**config.mk**
```make
export PLATFORM = ihp-sg13g2
export DESIGN_NAME = operand_tc_pipe
export DESIGN_NICKNAME = d
export VERILOG_FILES = /design/src/rtl/mul_pkg.sv /design/src/rtl/tc_segmented_negate.sv /design/src/rtl/operand_tc_pipe.sv
export SDC_FILE = /design/constraint.sdc
export NUM_CORES = 1
export LEC_CHECK = 0
export BUFFER_PORTS_ARGS = -buffer_cell sg13g2_buf_4
export CORE_MARGIN = 17
export CORE_UTILIZATION = 30
export DETAILED_ROUTE_END_ITERATION = 16
export GPL_ROUTABILITY_DRIVEN = 0
export PLACE_DENSITY = 0.45
export SYNTH_ARGS = -nofsm -noshare
export SYNTH_HDL_FRONTEND = slang
export SYNTH_SLANG_ARGS = --single-unit
```
**constraint.sdc**
```tcl
create_clock -name clk -period 3.37 [get_ports clk]
set_clock_uncertainty 0.1 [all_clocks]
set_input_delay 0.337 -clock clk [delete_from_list [all_inputs] [get_ports clk]]
set_output_delay 0.337 -clock clk [all_outputs]
set_load 0.01 [all_outputs]
```
**src/rtl/mul_pkg.sv**
```systemverilog
// Shared types and helpers for the vector Vedic multiplier operand path.
// Latency: n/a (package only).
// Backpressure: n/a (package only).
package mul_pkg;

    typedef enum logic [1:0] {
        MUL   = 2'b00,
        MULH  = 2'b01,
        MULHU = 2'b10,
        MULSU = 2'b11
    } opcode_e;

    typedef enum logic [1:0] {
        P8  = 2'b00,
        P16 = 2'b01,
        P32 = 2'b10,
        P64 = 2'b11
    } precision_e;

    localparam int LANE_W = 8;

    // Element width in bits for a precision code. Codes wider than the vector
    // collapse to a single element spanning the whole operand.
    function automatic int elem_width(input logic [1:0] precision, input int operand_w);
        int w;
        w = LANE_W << precision;
        return (w > operand_w) ? operand_w : w;
    endfunction

    // Operand A is signed for MUL/MULH/MULSU, operand B only for MUL/MULH.
    function automatic logic is_signed(input logic [1:0] opcode, input int operand_select);
        logic s;
        s = 1'b0;
        if (opcode == MUL || opcode == MULH)
            s = 1'b1;
        else if (opcode == MULSU && operand_select == 0)
            s = 1'b1;
        return s;
    endfunction

endpackage

```
**src/rtl/tc_segmented_negate.sv**
```systemverilog
// Per-element two's complement of a packed vector (combinational).
// Latency: 0 cycles.
// Backpressure: none, pure function of its inputs.
//
// Ports:
//   operand   packed vector of elements
//   precision element width code (00=8, 01=16, 10=32, 11=64)
//   negated   (~x + 1) of every element, carry confined to each element
module tc_segmented_negate
    import mul_pkg::*;
#(
    parameter int OPERAND_W = 64
) (
    input  logic [OPERAND_W-1:0] operand,
    input  logic [1:0]           precision,
    output logic [OPERAND_W-1:0] negated
);

    localparam int LANES = OPERAND_W / LANE_W;

    // One bit per byte lane: set where a new element begins. The +1 of the
    // negation is injected there instead of the carry from the lane below.
    logic [LANES-1:0] elem_start;

    always_comb begin
        elem_start = '0;
        for (int p = 0; p < 4; p++) begin
            if (precision == 2'(p)) begin
                for (int i = 0; i < LANES; i++) begin
                    elem_start[i] = ((i % (elem_width(2'(p), OPERAND_W) / LANE_W)) == 0);
                end
            end
        end
    end

    always_comb begin
        logic             carry;
        logic [LANE_W:0]  sum;
        negated = '0;
        carry   = 1'b0;
        sum     = '0;
        for (int i = 0; i < LANES; i++) begin
            if (elem_start[i])
                carry = 1'b1;
            sum = {1'b0, ~operand[i*LANE_W +: LANE_W]} + {{LANE_W{1'b0}}, carry};
            negated[i*LANE_W +: LANE_W] = sum[LANE_W-1:0];
            carry = sum[LANE_W];
        end
    end

endmodule

```
**src/rtl/operand_tc_pipe.sv**
```systemverilog
// Operand conditioning for the Vedic multiplier: signed negative elements -> magnitude, plus per-lane sign flags.
// Latency: 2 cycles accept-to-out_valid, 1 beat/cycle throughput.
// Backpressure: out_ready low freezes stage 2; stage 1 fills then in_ready drops; no beat lost or duplicated.
//
// Ports:
//   clk, rst_n                        clock (rising) and async active-low reset
//   in_valid/in_ready                 input handshake
//   in_opcode, in_precision           opcode (MUL/MULH/MULHU/MULSU), element width code
//   in_operand                        packed operand vector
//   out_valid/out_ready               output handshake
//   out_operand                       conditioned vector (magnitudes for negated elements)
//   out_sign                          per byte lane: lane belongs to a negated element
//   out_precision, out_opcode         forwarded with the beat
module operand_tc_pipe
    import mul_pkg::*;
#(
    parameter int OPERAND_W      = 64,
    parameter int OPERAND_SELECT = 0,
    localparam int LANES         = OPERAND_W / 8
) (
    input  logic                 clk,
    input  logic                 rst_n,
    input  logic                 in_valid,
    output logic                 in_ready,
    input  logic [1:0]           in_opcode,
    input  logic [1:0]           in_precision,
    input  logic [OPERAND_W-1:0] in_operand,
    output logic                 out_valid,
    input  logic                 out_ready,
    output logic [OPERAND_W-1:0] out_operand,
    output logic [LANES-1:0]     out_sign,
    output logic [1:0]           out_precision,
    output logic [1:0]           out_opcode
);

    // ------------------------------------------------------------------
    // Handshake
    // ------------------------------------------------------------------
    logic s1_valid;
    logic s2_valid;
    logic s1_adv;
    logic s2_adv;

    assign s2_adv    = !s2_valid || out_ready;
    assign s1_adv    = !s1_valid || s2_adv;
    assign in_ready  = s1_adv;
    assign out_valid = s2_valid;

    // ------------------------------------------------------------------
    // Stage 1 input side: per-lane sign flags
    // ------------------------------------------------------------------
    logic             sig;
    logic [LANES-1:0] sign_d;

    assign sig = is_signed(in_opcode, OPERAND_SELECT);

    // Each lane looks at the MSB of the element that contains it. The loop
    // over precision codes keeps the lanes-per-element divisor constant in
    // each branch so the lane -> MSB-lane mapping is fixed wiring.
    always_comb begin
        int lpe;
        int msb;
        sign_d = '0;
        lpe    = 1;
        msb    = 0;
        for (int p = 0; p < 4; p++) begin
            if (in_precision == 2'(p)) begin
                lpe = elem_width(2'(p), OPERAND_W) / LANE_W;
                for (int i = 0; i < LANES; i++) begin
                    msb = (i / lpe) * lpe + lpe - 1;
                    if (msb > LANES - 1)
                        msb = LANES - 1;
                    sign_d[i] = sig & in_operand[msb*LANE_W + LANE_W - 1];
                end
            end
        end
    end

    // ------------------------------------------------------------------
    // Stage 1 registers
    // ------------------------------------------------------------------
    logic [OPERAND_W-1:0] s1_operand;
    logic [1:0]           s1_opcode;
    logic [1:0]           s1_precision;
    logic [LANES-1:0]     s1_sign;

    always_ff @(posedge clk or negedge rst_n) begin
        if (!rst_n) begin
            s1_valid     <= 1'b0;
            s1_operand   <= '0;
            s1_opcode    <= '0;
            s1_precision <= '0;
            s1_sign      <= '0;
        end else if (s1_adv) begin
            // An idle input cycle leaves a bubble; data is only refreshed
            // when a real beat arrives.
            s1_valid <= in_valid;
            if (in_valid) begin
                s1_operand   <= in_operand;
                s1_opcode    <= in_opcode;
                s1_precision <= in_precision;
                s1_sign      <= sign_d;
            end
        end
    end

    // ------------------------------------------------------------------
    // Stage 2: negate and select per byte lane
    // ------------------------------------------------------------------
    logic [OPERAND_W-1:0] neg_operand;
    logic [OPERAND_W-1:0] cond_operand;

    tc_segmented_negate #(
        .OPERAND_W (OPERAND_W)
    ) u_negate (
        .operand   (s1_operand),
        .precision (s1_precision),
        .negated   (neg_operand)
    );

    // Sign flags are uniform across an element, so a per-lane mux picks
    // the whole element's negated or original value.
    always_comb begin
        cond_operand = s1_operand;
        for (int i = 0; i < LANES; i++) begin
            if (s1_sign[i])
                cond_operand[i*LANE_W +: LANE_W] = neg_operand[i*LANE_W +: LANE_W];
        end
    end

    always_ff @(posedge clk or negedge rst_n) begin
        if (!rst_n) begin
            s2_valid      <= 1'b0;
            out_operand   <= '0;
            out_sign      <= '0;
            out_precision <= '0;
            out_opcode    <= '0;
        end else if (s2_adv) begin
            s2_valid <= s1_valid;
            if (s1_valid) begin
                out_operand   <= cond_operand;
                out_sign      <= s1_sign;
                out_precision <= s1_precision;
                out_opcode    <= s1_opcode;
            end
        end
    end

endmodule

```
==> results of run 1 <==
layout by cell type, fill, tap and decap left out, types with 3 or more instances in the layout:
cell             count
sg13g2_dfrbpq_1    154
sg13g2_buf_4       149
sg13g2_nand2_1      97
sg13g2_o21ai_1      95
sg13g2_mux2_1       86
sg13g2_buf_1        70
sg13g2_xor2_1       40
sg13g2_buf_8        33
sg13g2_inv_1        23
sg13g2_nor4_1       20
sg13g2_nand3_1      19
sg13g2_a21oi_1      18
sg13g2_nand4_1      16
sg13g2_buf_16       16
sg13g2_nor3_1       15
sg13g2_nor2_1       13
sg13g2_nand2b_1     12
sg13g2_or2_1        12
sg13g2_or4_1         9
sg13g2_nor4_2        8
sg13g2_xnor2_1       8
sg13g2_and3_1        6
sg13g2_nor2b_1       6
sg13g2_and2_1        5
sg13g2_or3_1         5
sg13g2_buf_2         4
sg13g2_a22oi_1       3
kinds of logic (layout without fill, tap and decap cells):
logic type,Yosys count,in the layout,share of synthesized area
simple gates,251,251,0.1699
buf+inv,82,296,0.05114
mux,86,86,0.1113
xor+xnor,48,48,0.04972
flops,154,154,0.5383
compound gates,120,120,0.07961
sequential cells by signal, indices dropped and copies added (netlist names), 2 cells and up:
name           count
out_operand       64
out_opcode         2
s1_precision       2
out_precision      2
out_sign           8
s1_operand        64
s1_sign            8
s1_opcode          2
worst paths after layout:
| check | from | end | slack [ns] | depth (start not counted) |
|---|---|---|---|---|
| hold reg to reg | s1_sign[0] | s1_sign[0] | 0.18 | 2 |
| setup / recovery | s1_operand[8] | out_operand[43] | 0.96 | 9 |
| setup reg to reg | s1_operand[8] | out_operand[43] | 0.96 | 9 |
| max in group asynchronous | rst_n | s1_sign[6] | 2.10 | 5 |
| hold / removal | in_operand[13] | s1_operand[13] | 0.06 | 2 |
| min in group asynchronous | rst_n | out_operand[37] | 0.07 | 1 |
power breakdown:
part	internal (W)	switching [W]
logic	0.000560	0.000446
registers	0.00297	0.000216
clock network	0.00141	0.000639
cell type report:
cell class / instances / area share
Sequential cell: 154 / 0.4274
Multi-Input combinational cell: 505 / 0.3260
Timing Repair Buffer: 224 / 0.1543
Clock buffer: 49 / 0.08522
Inverter: 17 / 0.005243
Clock inverter: 6 / 0.001850
metrics by stage:
step                      instances  hold WS, ns
final                           955      0.05732
after global routing            955      0.02077
after CTS                       954     0.006308
after detailed placement        899       0.1788
after global placement          899       0.1763
after floorplan                 741       0.1828
layer usage:
metal   GRT usage  vias to the layer above  share of wire
Metal5          0                        -              0
Metal4          0                        0         0.0078
Metal3     0.1141                       61           0.47
Metal2     0.1559                     2750           0.52
Metal1          -                     3137              -
worst register-to-register path, stage by stage, from the launching register on:
cell and delay, ns:
sg13g2_dfrbpq_1 0.23, sg13g2_nor4_1 0.25, sg13g2_nand4_1 0.43, sg13g2_nor3_2 0.20, sg13g2_o21ai_1 0.23, sg13g2_o21ai_1 0.19, sg13g2_buf_1 0.18, sg13g2_buf_1 0.19
sg13g2_and4_1 0.20, sg13g2_or4_1 0.10
==> metrics.cfg, run 1 <==
[grt]
grt_util_all_layers = 0.06655
grt_antenna_before_repair = 0
overflow = 0
first_pass_grt_wire_length_um = 47550
first_global_vias = 6599
maximum_number_of_pins_on_one_net_before_global_route_repair = 17

[worst_setup_path]
timing.critical_path.slowest_stage_cell = sg13g2_nand4_1
timing.critical_path.required_ns = 3.52
setup.worst_path.start_class = flip-flop
crit_chain = nor4_1, nand4_1, nor3_2, o21ai_1, o21ai_1, buf_1, buf_1, and4_1, or4_1
crit_path_end_kind = flip-flop
worst-setup-path-type = flip-flop to flip-flop
cp.buffers_inverters = 2
path_delay_family = simple AND/OR/NAND/NOR gates
arrival_ns = 2.56
crit_fanout = 8
critPathMaxStageDelay_ns = 0.43

[cells_and_area]
final_cell_area_um2 = 17650
num-fill-cells = 2815
post_route_cells_drive_above_1_share = 0.2272
post-route-util = 0.3869
sequential_cell_area_um2 = 7544
syn_to_final_growth_pct = 25.95
multi_input_comb_area_um2 = 5753
design.final.nets = 1023
total_inserted_antenna_cells = 0

[logic_synthesis]
yosys_most_used_dff = sg13g2_dfrbpq_1
synth_commonest_cells = sg13g2_dfrbpq_1 (154), sg13g2_nand2_1 (97), sg13g2_o21ai_1 (95), sg13g2_mux2_1 (86), sg13g2_buf_1 (54)
netlist-cell-type-count = 34
netlist_area_um2 = 14010
yosys_register_bits = 154
synth.avg_cell_area_um2 = 18.91
synth_top_cell_area_share = 0.5383
yosysWarnings = 1
most_instantiated_library_cell_after_synthesis = sg13g2_dfrbpq_1
seq_area_frac_synth = 0.5383
synth_area_leader_cell = sg13g2_dfrbpq_1
synth_cells = 741
synth_net_count = 813
synth_top_cells_by_area = sg13g2_dfrbpq_1 (54%), sg13g2_mux2_1 (11%), sg13g2_o21ai_1 (6.1%)

[floorplanning]
placeable_core_area_um2 = 45620
nWellTaps = 0
chipWidth_um = 250.1
die_height_um = 250.1
placementRows = 56
die_area_um2 = 62570
top_level_ports = 150
effective_utilization_at_floorplan = 0.3072

[clocking]
worst_setup_hold_path_clk_slew_ns = 0.03
cts_resizes = 0
tritoncts_clock_tree = built
worstSkewPairLatency_ns = 0.37
cts-htree-levels = 5
cts_buffer_depth = 3
cts_root_buf = sg13g2_buf_8
cts_hold_buffers = 0
numCtsBuffers = 49
post-cts-setup-buffer-count = 0
clkSinkCount = 154

[timing]
hold_viol_final = 0
finalCriticalPeriod_ns = 2.411
worst_slew_pin_slew_ns = 0.4290
layout_worst_path_cycle_share = 0.7154
timing.slew.headroom = 0.8289
final.setup.tns_ns = 0
fmax_mhz = 414.8
timing.final.setup_violations = 0
rsz0062_at_grt = no
drv_fanout = 1
timing.final.max_slew_violations = 0
fin_ws_ns = 0.9590

[placed_design]
place_ws_ns = 0.9794
place_area_um2 = 16100
io_buffers = 149
placed_wire_length_estimate_um = 24250

[min_path]
timing.hold.worst.class = primary input to flip-flop

[run_status]
violations = fanout limit
status = finished, violations left

[routing]
drt_pass1_iterations = 4
route.final.wire_length_um = 30750
route.antenna.remaining_nets = 0
route.vias.total = 5948
wire_per_inst_um = 32.20
detailedRoute.firstIterationViolations = 237
metal4WireLength_um = 241
wl_metal2_um = 15920
dr_wl_metal3_um = 14580
routed_via_density = 6.228
drc = 0

[run]
maxCapViolCount = 0

[pwr]
pwr_dens_nw_per_um2 = 353.5
power.ir.vdd_worst_mv = 3.335
power_w = 0.006240
leakage_nw = 1878

(Power assumes the default switching activity.)
==> inputs of run 2 (changes only) <==
--- a/config.mk
+++ b/config.mk
@@ -10,7 +10,7 @@
 export CORE_UTILIZATION = 30
 export DETAILED_ROUTE_END_ITERATION = 16
 export GPL_ROUTABILITY_DRIVEN = 0
-export PLACE_DENSITY = 0.45
+export PLACE_DENSITY = 0.47
 export SYNTH_ARGS = -nofsm -noshare
 export SYNTH_HDL_FRONTEND = slang
 export SYNTH_SLANG_ARGS = --single-unit
==> constraint.sdc (replaced) <==
create_clock -name clk -period 2.18 [get_ports clk]
set_clock_uncertainty 0.1 [all_clocks]
set_input_delay 0.218 -clock clk [delete_from_list [all_inputs] [get_ports clk]]
set_output_delay 0.218 -clock clk [all_outputs]
set_load 0.01 [all_outputs]
==> run 2 against run 1 <==
Compared with the run above: the run still ends with fanout limit unresolved; highest routed layer unchanged; worst hold slack improved by 0.060 ns; final area rose by 7.2%; via count rose by 3.3%.
==> metrics.cfg, run 2 (same netlist as run 1, synthesis figures left out) <==
[run_status]
status = finished, violations left
violations = fanout limit

[floorplanning]
nWellTaps = 0  ; unchanged
chipWidth_um = 250.1  ; unchanged
die_area_um2 = 62570  ; unchanged
effective_utilization_at_floorplan = 0.3072  ; unchanged
placeable_core_area_um2 = 45620  ; unchanged
top_level_ports = 150  ; unchanged
placementRows = 56  ; unchanged
die_height_um = 250.1  ; unchanged

[grt]
first_global_vias = 6774  ; +2.7%
overflow = 0  ; unchanged
first_pass_grt_wire_length_um = 47680  ; +0.27%
grt_util_all_layers = 0.06697  ; +0.0004155
maximum_number_of_pins_on_one_net_before_global_route_repair = 17  ; unchanged
grt_antenna_before_repair = 0  ; unchanged

[cells_and_area]
sequential_cell_area_um2 = 7544  ; unchanged
layout.cells.most_common_list = sg13g2_dfrbpq_1 (154), sg13g2_buf_4 (149), sg13g2_nand2_1 (97)
layout_commonest_cell = sg13g2_dfrbpq_1
post_route_cells_drive_above_1_share = 0.2121  ; -0.01513
syn_to_final_growth_pct = 35.03
total_inserted_antenna_cells = 0  ; unchanged
design.final.nets = 1110  ; +8.5%
final_standard_cell_count_with_taps_included_and_fillers_excluded = 1042  ; +9.1%
num-fill-cells = 2792  ; -0.82%
multi_input_comb_area_um2 = 5753  ; unchanged
layout_top_registers = out_operand (64), s1_operand (64)

[clocking]
tritoncts_clock_tree = built
numCtsBuffers = 49  ; unchanged
cts_root_buf = sg13g2_buf_8
clkSinkCount = 154  ; unchanged
cts-htree-levels = 5  ; unchanged
cts_buffer_depth = 3  ; unchanged
post-cts-setup-buffer-count = 0  ; unchanged
worstSkewPairLatency_ns = 0.38  ; about the same
worst_setup_hold_path_clk_slew_ns = 0.03  ; about the same

[pwr]
pwr_dens_nw_per_um2 = 513.9  ; +45%
leakage_nw = 1811  ; -3.6%
power.ir.vdd_worst_mv = 9.680  ; +190%

[timing]
timing.final.setup_violations = 0  ; unchanged
worst_slew_pin_slew_ns = 0.3191  ; -0.1099 ns
fmax_mhz = 523.8  ; +26%
timing.slew.headroom = 0.8727  ; +0.04384
drv_fanout = 1  ; unchanged
timing.final.max_slew_violations = 0  ; unchanged
final.setup.tns_ns = 0  ; unchanged
rsz0062_at_grt = no
finalCriticalPeriod_ns = 1.909  ; -0.5020 ns
layout_worst_path_cycle_share = 0.8757  ; +0.1603
hold_viol_final = 0  ; unchanged

[routing]
wire_per_inst_um = 29.91  ; -7.1%
route.antenna.remaining_nets = 0  ; unchanged
route.final.wire_length_um = 31170  ; +1.4%
routed_via_density = 5.894  ; -5.4%
detailedRoute.firstIterationViolations = 303  ; +28%
route.vias.total = 6142  ; +3.3%
drt_pass1_iterations = 4  ; unchanged
drc = 0  ; unchanged

[worst_setup_path]
arrival_ns = 2.04  ; -0.52 ns
crit_path_end_kind = flip-flop
worst-setup-path-type = flip-flop to flip-flop
timing.critical_path.required_ns = 2.31  ; -1.21 ns
setup.worst_path.start_class = flip-flop
crit_chain = nor4_1, a21oi_2, nor3_2, o21ai_1, o21ai_1, buf_2, buf_1, or4_2, nand4_1
timing.critical_path.slowest_stage_cell = sg13g2_nor4_1
crit_fanout = 8  ; unchanged
reg2reg_slack_ns = 0.27  ; -0.69 ns
critPathMaxStageDelay_ns = 0.29  ; -0.14 ns
worst_path_most_repeated_cell = sg13g2_o21ai_1

[placed_design]
placed_wire_length_estimate_um = 24290  ; +0.14%
io_buffers = 149  ; unchanged
post-place-cells = 916  ; +1.9%

[min_path]
timing.hold.worst.class = primary input to async pin

[run]
maxCapViolCount = 0  ; unchanged

## run 2: cell types whose count changed in the layout (fill, tap and decap cells not counted)
cell                  before  now
sg13g2_buf_2               4    8
sg13g2_dlygate4sd3_1       1   71
sg13g2_buf_1              70   83
## run 2: what timing repair did
action | in CTS | in global routing
hold buffers | 71 | 0
gates resized for setup | 0 | 1
hold endpoints to repair | 72 | 0
setup endpoints to repair | 0 | 3
## run 2: cell type report
type,instances,share of cell area
clock inverter,6,0.001726
sequential,154,0.3987
multi-input combinational,505,0.3040
timing repair buffer,311,0.2112
clock buffer,49,0.07948
inverter,17,0.004890
## run 2: critical path, delay by kind of cell, from the launching register on
| kind | cells | cell delay, ns |
|---|---|---|
| buffers and inverters | 2 | 0.29 |
| AO/OA/AOI/OAI | 3 | 0.52 |
| flip-flops | 1 | 0.21 |
| AND/OR/NAND/NOR | 4 | 0.64 |
## run 2: report_power, final
group          switching (W)  internal (W)  total [W]
clock               0.000982       0.00218    0.00317
sequential          0.000342       0.00458    0.00493
combinational       0.000693      0.000940    0.00163
## run 2: per-layer routing
layer,vias up,track usage,wire length (um)
Metal4,0,0.0006942,457
Metal1,3301,-,-
Metal2,2776,0.1582,16240
Metal5,-,0,0
Metal3,65,0.1132,14470
## run 2: stage by stage
step | instance area, um2 | utilization | setup slack, ns | hold WS [ns] | power [W]
after global routing | 18920 | 0.4148 | 0.02355 | 0.1160 | 0.01016
after global placement | 16230 | 0.3557 | 0.2128 | 0.1763 | 0.006551
final | 18920 | 0.4148 | 0.2710 | 0.1175 | 0.009726
after detailed placement | 16230 | 0.3557 | 0.1781 | 0.1776 | 0.006550
after CTS | 18920 | 0.4148 | 0.1811 | 0.1196 | 0.009837
after floorplan | 14010 | - | 0.5168 | 0.1828 | 0.005677
## run 2: path summary, 6_finish.rpt
path	end	cells after the start	start
worst max-delay path	out_operand[42]	9	s1_operand[4]
worst max register to register	out_operand[42]	9	s1_operand[4]
max in group asynchronous	out_operand[36]	4	rst_n
worst min register to register	out_operand[8]	2	out_operand[8]
worst min-delay path	s1_sign[2]	2	rst_n
min in group clk	out_operand[8]	2	out_operand[8]
==> inputs of run 3 (changes only) <==
--- a/config.mk
+++ b/config.mk
@@ -5,12 +5,14 @@
 export SDC_FILE = /design/constraint.sdc
 export NUM_CORES = 1
 export LEC_CHECK = 0
+export ABC_AREA = 1
 export BUFFER_PORTS_ARGS = -buffer_cell sg13g2_buf_4
+export CAP_MARGIN = 25
 export CORE_MARGIN = 17
 export CORE_UTILIZATION = 30
 export DETAILED_ROUTE_END_ITERATION = 16
 export GPL_ROUTABILITY_DRIVEN = 0
-export PLACE_DENSITY = 0.47
+export PLACE_DENSITY = 0.48
 export SYNTH_ARGS = -nofsm -noshare
 export SYNTH_HDL_FRONTEND = slang
 export SYNTH_SLANG_ARGS = --single-unit
==> constraint.sdc (replaced) <==
create_clock -name clk -period 2.18 [get_ports clk]
set_clock_uncertainty 0.1 [all_clocks]
set_input_delay 0 -clock clk [delete_from_list [all_inputs] [get_ports clk]]
set_output_delay 0 -clock clk [all_outputs]
set_load 0.01 [all_outputs]
==> run 3 against run 2 <==
Compared with the run above: critical path depth rose by 42; cell count rose by 16%; via count rose by 2.7%; final area rose by 1.2%; combinational power rose by 26%; the run ends with fanout limit, setup timing unresolved; utilization rose by 3.8 points; maximum frequency fell by 59%; clock power barely moved; worst setup slack got worse by 2.7 ns; non-clock buffer count rose by 123; sequential cell count did not move.
==> metrics.cfg, run 3 <==
[run_status]
status = finished, violations left
violations = fanout limit, setup timing

[worst_setup_path]
setup.worst_path.start_class = flip-flop
worst_path_most_repeated_cell = sg13g2_buf_1
critPathMaxStageDelay_ns = 0.18  ; -0.11 ns
timing.critical_path.required_ns = 2.32  ; about the same
arrival_ns = 4.76  ; +2.72 ns
timing.critical_path.slowest_stage_cell = sg13g2_dfrbpq_2
worst-setup-path-type = flip-flop to flip-flop
crit_path_end_kind = flip-flop
crit_fanout = 2  ; -6

[grt]
first_pass_grt_wire_length_um = 47270  ; -0.86%
overflow = 0  ; unchanged
grt_antenna_before_repair = 0  ; unchanged
maximum_number_of_pins_on_one_net_before_global_route_repair = 17  ; unchanged
grt_util_all_layers = 0.07007  ; +0.003096
first_global_vias = 7042  ; +4.0%

[logic_synthesis]
yosys_most_used_dff = sg13g2_dfrbpq_1
synth.avg_cell_area_um2 = 17.08  ; -9.7%
seq_area_frac_synth = 0.5826  ; +0.04428
netlist_area_um2 = 12950  ; -7.6%
post_synth_and_or_nand_nor_area_fraction = 0.1538  ; -0.01601
synth_cells = 758  ; +2.3%
synth-xor-area-share = 0.06726  ; +0.01754
synth_area_leader_cell = sg13g2_dfrbpq_1
synth_mux_area_frac = 0.02116  ; -0.09018
synth_top_cells_by_area = sg13g2_dfrbpq_1 (58%), sg13g2_a21oi_1 (8.8%), sg13g2_nor2_1 (7.5%)
most_instantiated_library_cell_after_synthesis = sg13g2_dfrbpq_1
synth_commonest_cells = sg13g2_dfrbpq_1 (154), sg13g2_nor2_1 (133), sg13g2_a21oi_1 (125), sg13g2_nand2_1 (72), sg13g2_inv_1 (71)
yosysWarnings = 1  ; unchanged
yosys_register_bits = 154  ; unchanged
synth_comb_area_leader = simple AND/OR/NAND/NOR gates
complex_gate_fraction_of_the_synthesized_area = 0.1173  ; +0.03765
netlist-cell-type-count = 25  ; -26%
synth_net_count = 830  ; +2.1%
synth_top_cell_area_share = 0.5826  ; +0.04428

[timing]
holdWs_ns = 0.08746  ; -0.03002 ns
fin_ws_ns = -2.434  ; -2.705 ns
finalCriticalPeriod_ns = 4.614  ; +2.705 ns
drv_fanout = 1  ; unchanged
timing.final.setup_violations = 39  ; +39
worst_slew_pin_slew_ns = 0.3299  ; +0.01075 ns
layout_worst_path_cycle_share = 2.117  ; +1.241
timing.slew.headroom = 0.8684  ; -0.004288
rsz0062_at_grt = yes
hold_viol_final = 0  ; unchanged
fmax_mhz = 216.7  ; -59%
timing.final.max_slew_violations = 0  ; unchanged

[clocking]
clkSinkCount = 154  ; unchanged
cts-htree-levels = 5  ; unchanged
worstSkewPairLatency_ns = 0.37  ; about the same
worst_setup_hold_path_clk_slew_ns = 0.03  ; about the same
numCtsBuffers = 49  ; unchanged
tritoncts_clock_tree = built
cts_root_buf = sg13g2_buf_8
cts_buffer_depth = 3  ; unchanged

[floorplanning]
die_area_um2 = 58450  ; -6.6%
die_height_um = 241.8  ; -3.3%
placeable_core_area_um2 = 42330  ; -7.2%
top_level_ports = 150  ; unchanged
placementRows = 54  ; -3.6%
chipWidth_um = 241.8  ; -3.3%
effective_utilization_at_floorplan = 0.3059  ; -0.001249
nWellTaps = 0  ; unchanged

[routing]
detailedRoute.firstIterationViolations = 205  ; -32%
route.final.wire_length_um = 29930  ; -4.0%
drt_pass1_iterations = 4  ; unchanged
wire_per_inst_um = 24.75  ; -17%
routed_via_density = 5.219  ; -11%
route.antenna.remaining_nets = 0  ; unchanged
drc = 0  ; unchanged
route.vias.total = 6310  ; +2.7%

[cells_and_area]
post_route_cells_drive_above_1_share = 0.2043  ; -0.007791
total_inserted_antenna_cells = 0  ; unchanged
layout_commonest_cell = sg13g2_buf_1
layout.cells.most_common_list = sg13g2_buf_1 (194), sg13g2_dfrbpq_1 (152), sg13g2_buf_4 (151)
layout_top_registers = out_operand (64), s1_operand (64)
final_standard_cell_count_with_taps_included_and_fillers_excluded = 1209  ; +16%
syn_to_final_growth_pct = 47.96
design.final.nets = 1276  ; +15%

[min_path]
timing.hold.worst.class = primary input to flip-flop

[pwr]
leakage_nw = 1600  ; -12%
pwr_dens_nw_per_um2 = 535.7  ; +4.2%
power.ir.vdd_worst_mv = 7.211  ; -26%

[run]
maxCapViolCount = 0  ; unchanged

[placed_design]
post-place-cells = 1039  ; +13%
placed_wire_length_estimate_um = 22510  ; -7.3%
place_ws_ns = -2.138  ; -2.316 ns
io_buffers = 149  ; unchanged

==> run 3: logic make-up after synthesis <==
logic type                count (synthesis)
AOI/OAI and AO/OA                       166
xor gates and xnor gates                 60
buffers and inverters                   114
DFF                                     154
muxes                                    15
and+or+nand+nor                         249
==> run 3: layout make-up <==
cell class | instances | area [um2]
fill | 2519 | 23170
sequential | 154 | 7548
timing repair buffer | 434 | 4961
multi-input combinational | 490 | 4681
clock buffer | 50 | 1511
inverter | 75 | 426.4
clock inverter | 6 | 32.66
==> run 3: metrics by stage <==
stage / util / total power, W / setup TNS (ns) / area [um2]
floorplan: - / 0.005870 / -35.89 / 12950
global placement: 0.3800 / 0.007075 / -40.44 / 16080
detailed placement: 0.3800 / 0.007075 / -43.36 / 16080
CTS: 0.4539 / 0.01039 / -46.25 / 19210
global route: 0.4527 / 0.01077 / -66.94 / 19160
finish: 0.4527 / 0.01026 / -50.25 / 19160
==> run 3: what timing repair did <==
item                       in CTS  in global routing
hold endpoints to repair      101                  0
gates resized for setup         6                  6
setup endpoints to repair      39                 43
hold buffers                   74                  0
pin swaps                       0                  7
setup buffers                  49                 34
==> run 3: layer usage <==
| layer | wire length, um | vias up | track usage |
|---|---|---|---|
| Metal1 | - | 3494 | - |
| Metal2 | 16130 | 2788 | 0.1667 |
| Metal3 | 13530 | 28 | 0.1176 |
| Metal4 | 262 | 0 | 0.0007457 |
| Metal5 | 0 | - | 0 |
==> run 3: worst max-delay path: cells and delay by family, from the launching register on <==
family / cells / cell delay (ns)
buffers and inverters: 34 / 2.40
AND/OR/NAND/NOR: 14 / 1.53
XOR/XNOR: 1 / 0.11
AO/OA/AOI/OAI: 2 / 0.17
flip-flops: 1 / 0.18
==> run 3: path summary, 6_finish.rpt <==
check	startpoint	end	slack, ns	depth (start not counted)
min in group asynchronous	rst_n	out_operand[39]	0.26	3
worst max register to register	s1_operand[1]	out_operand[28]	-2.43	51
max in group asynchronous	rst_n	out_operand[24]	1.13	5
worst max-delay path	s1_operand[1]	out_operand[28]	-2.43	51
worst min register to register	s1_opcode[1]	s1_opcode[1]	0.19	2
worst min-delay path	in_operand[3]	s1_operand[3]	0.09	4
==> run 3: where the power goes <==
group | switching (W) | total [W] | internal (W)
registers | 0.000305 | 0.00505 | 0.00474
clock network | 0.000969 | 0.00316 | 0.00219
logic | 0.000937 | 0.00206 | 0.00112
total | 0.00221 | 0.0103 | 0.00805
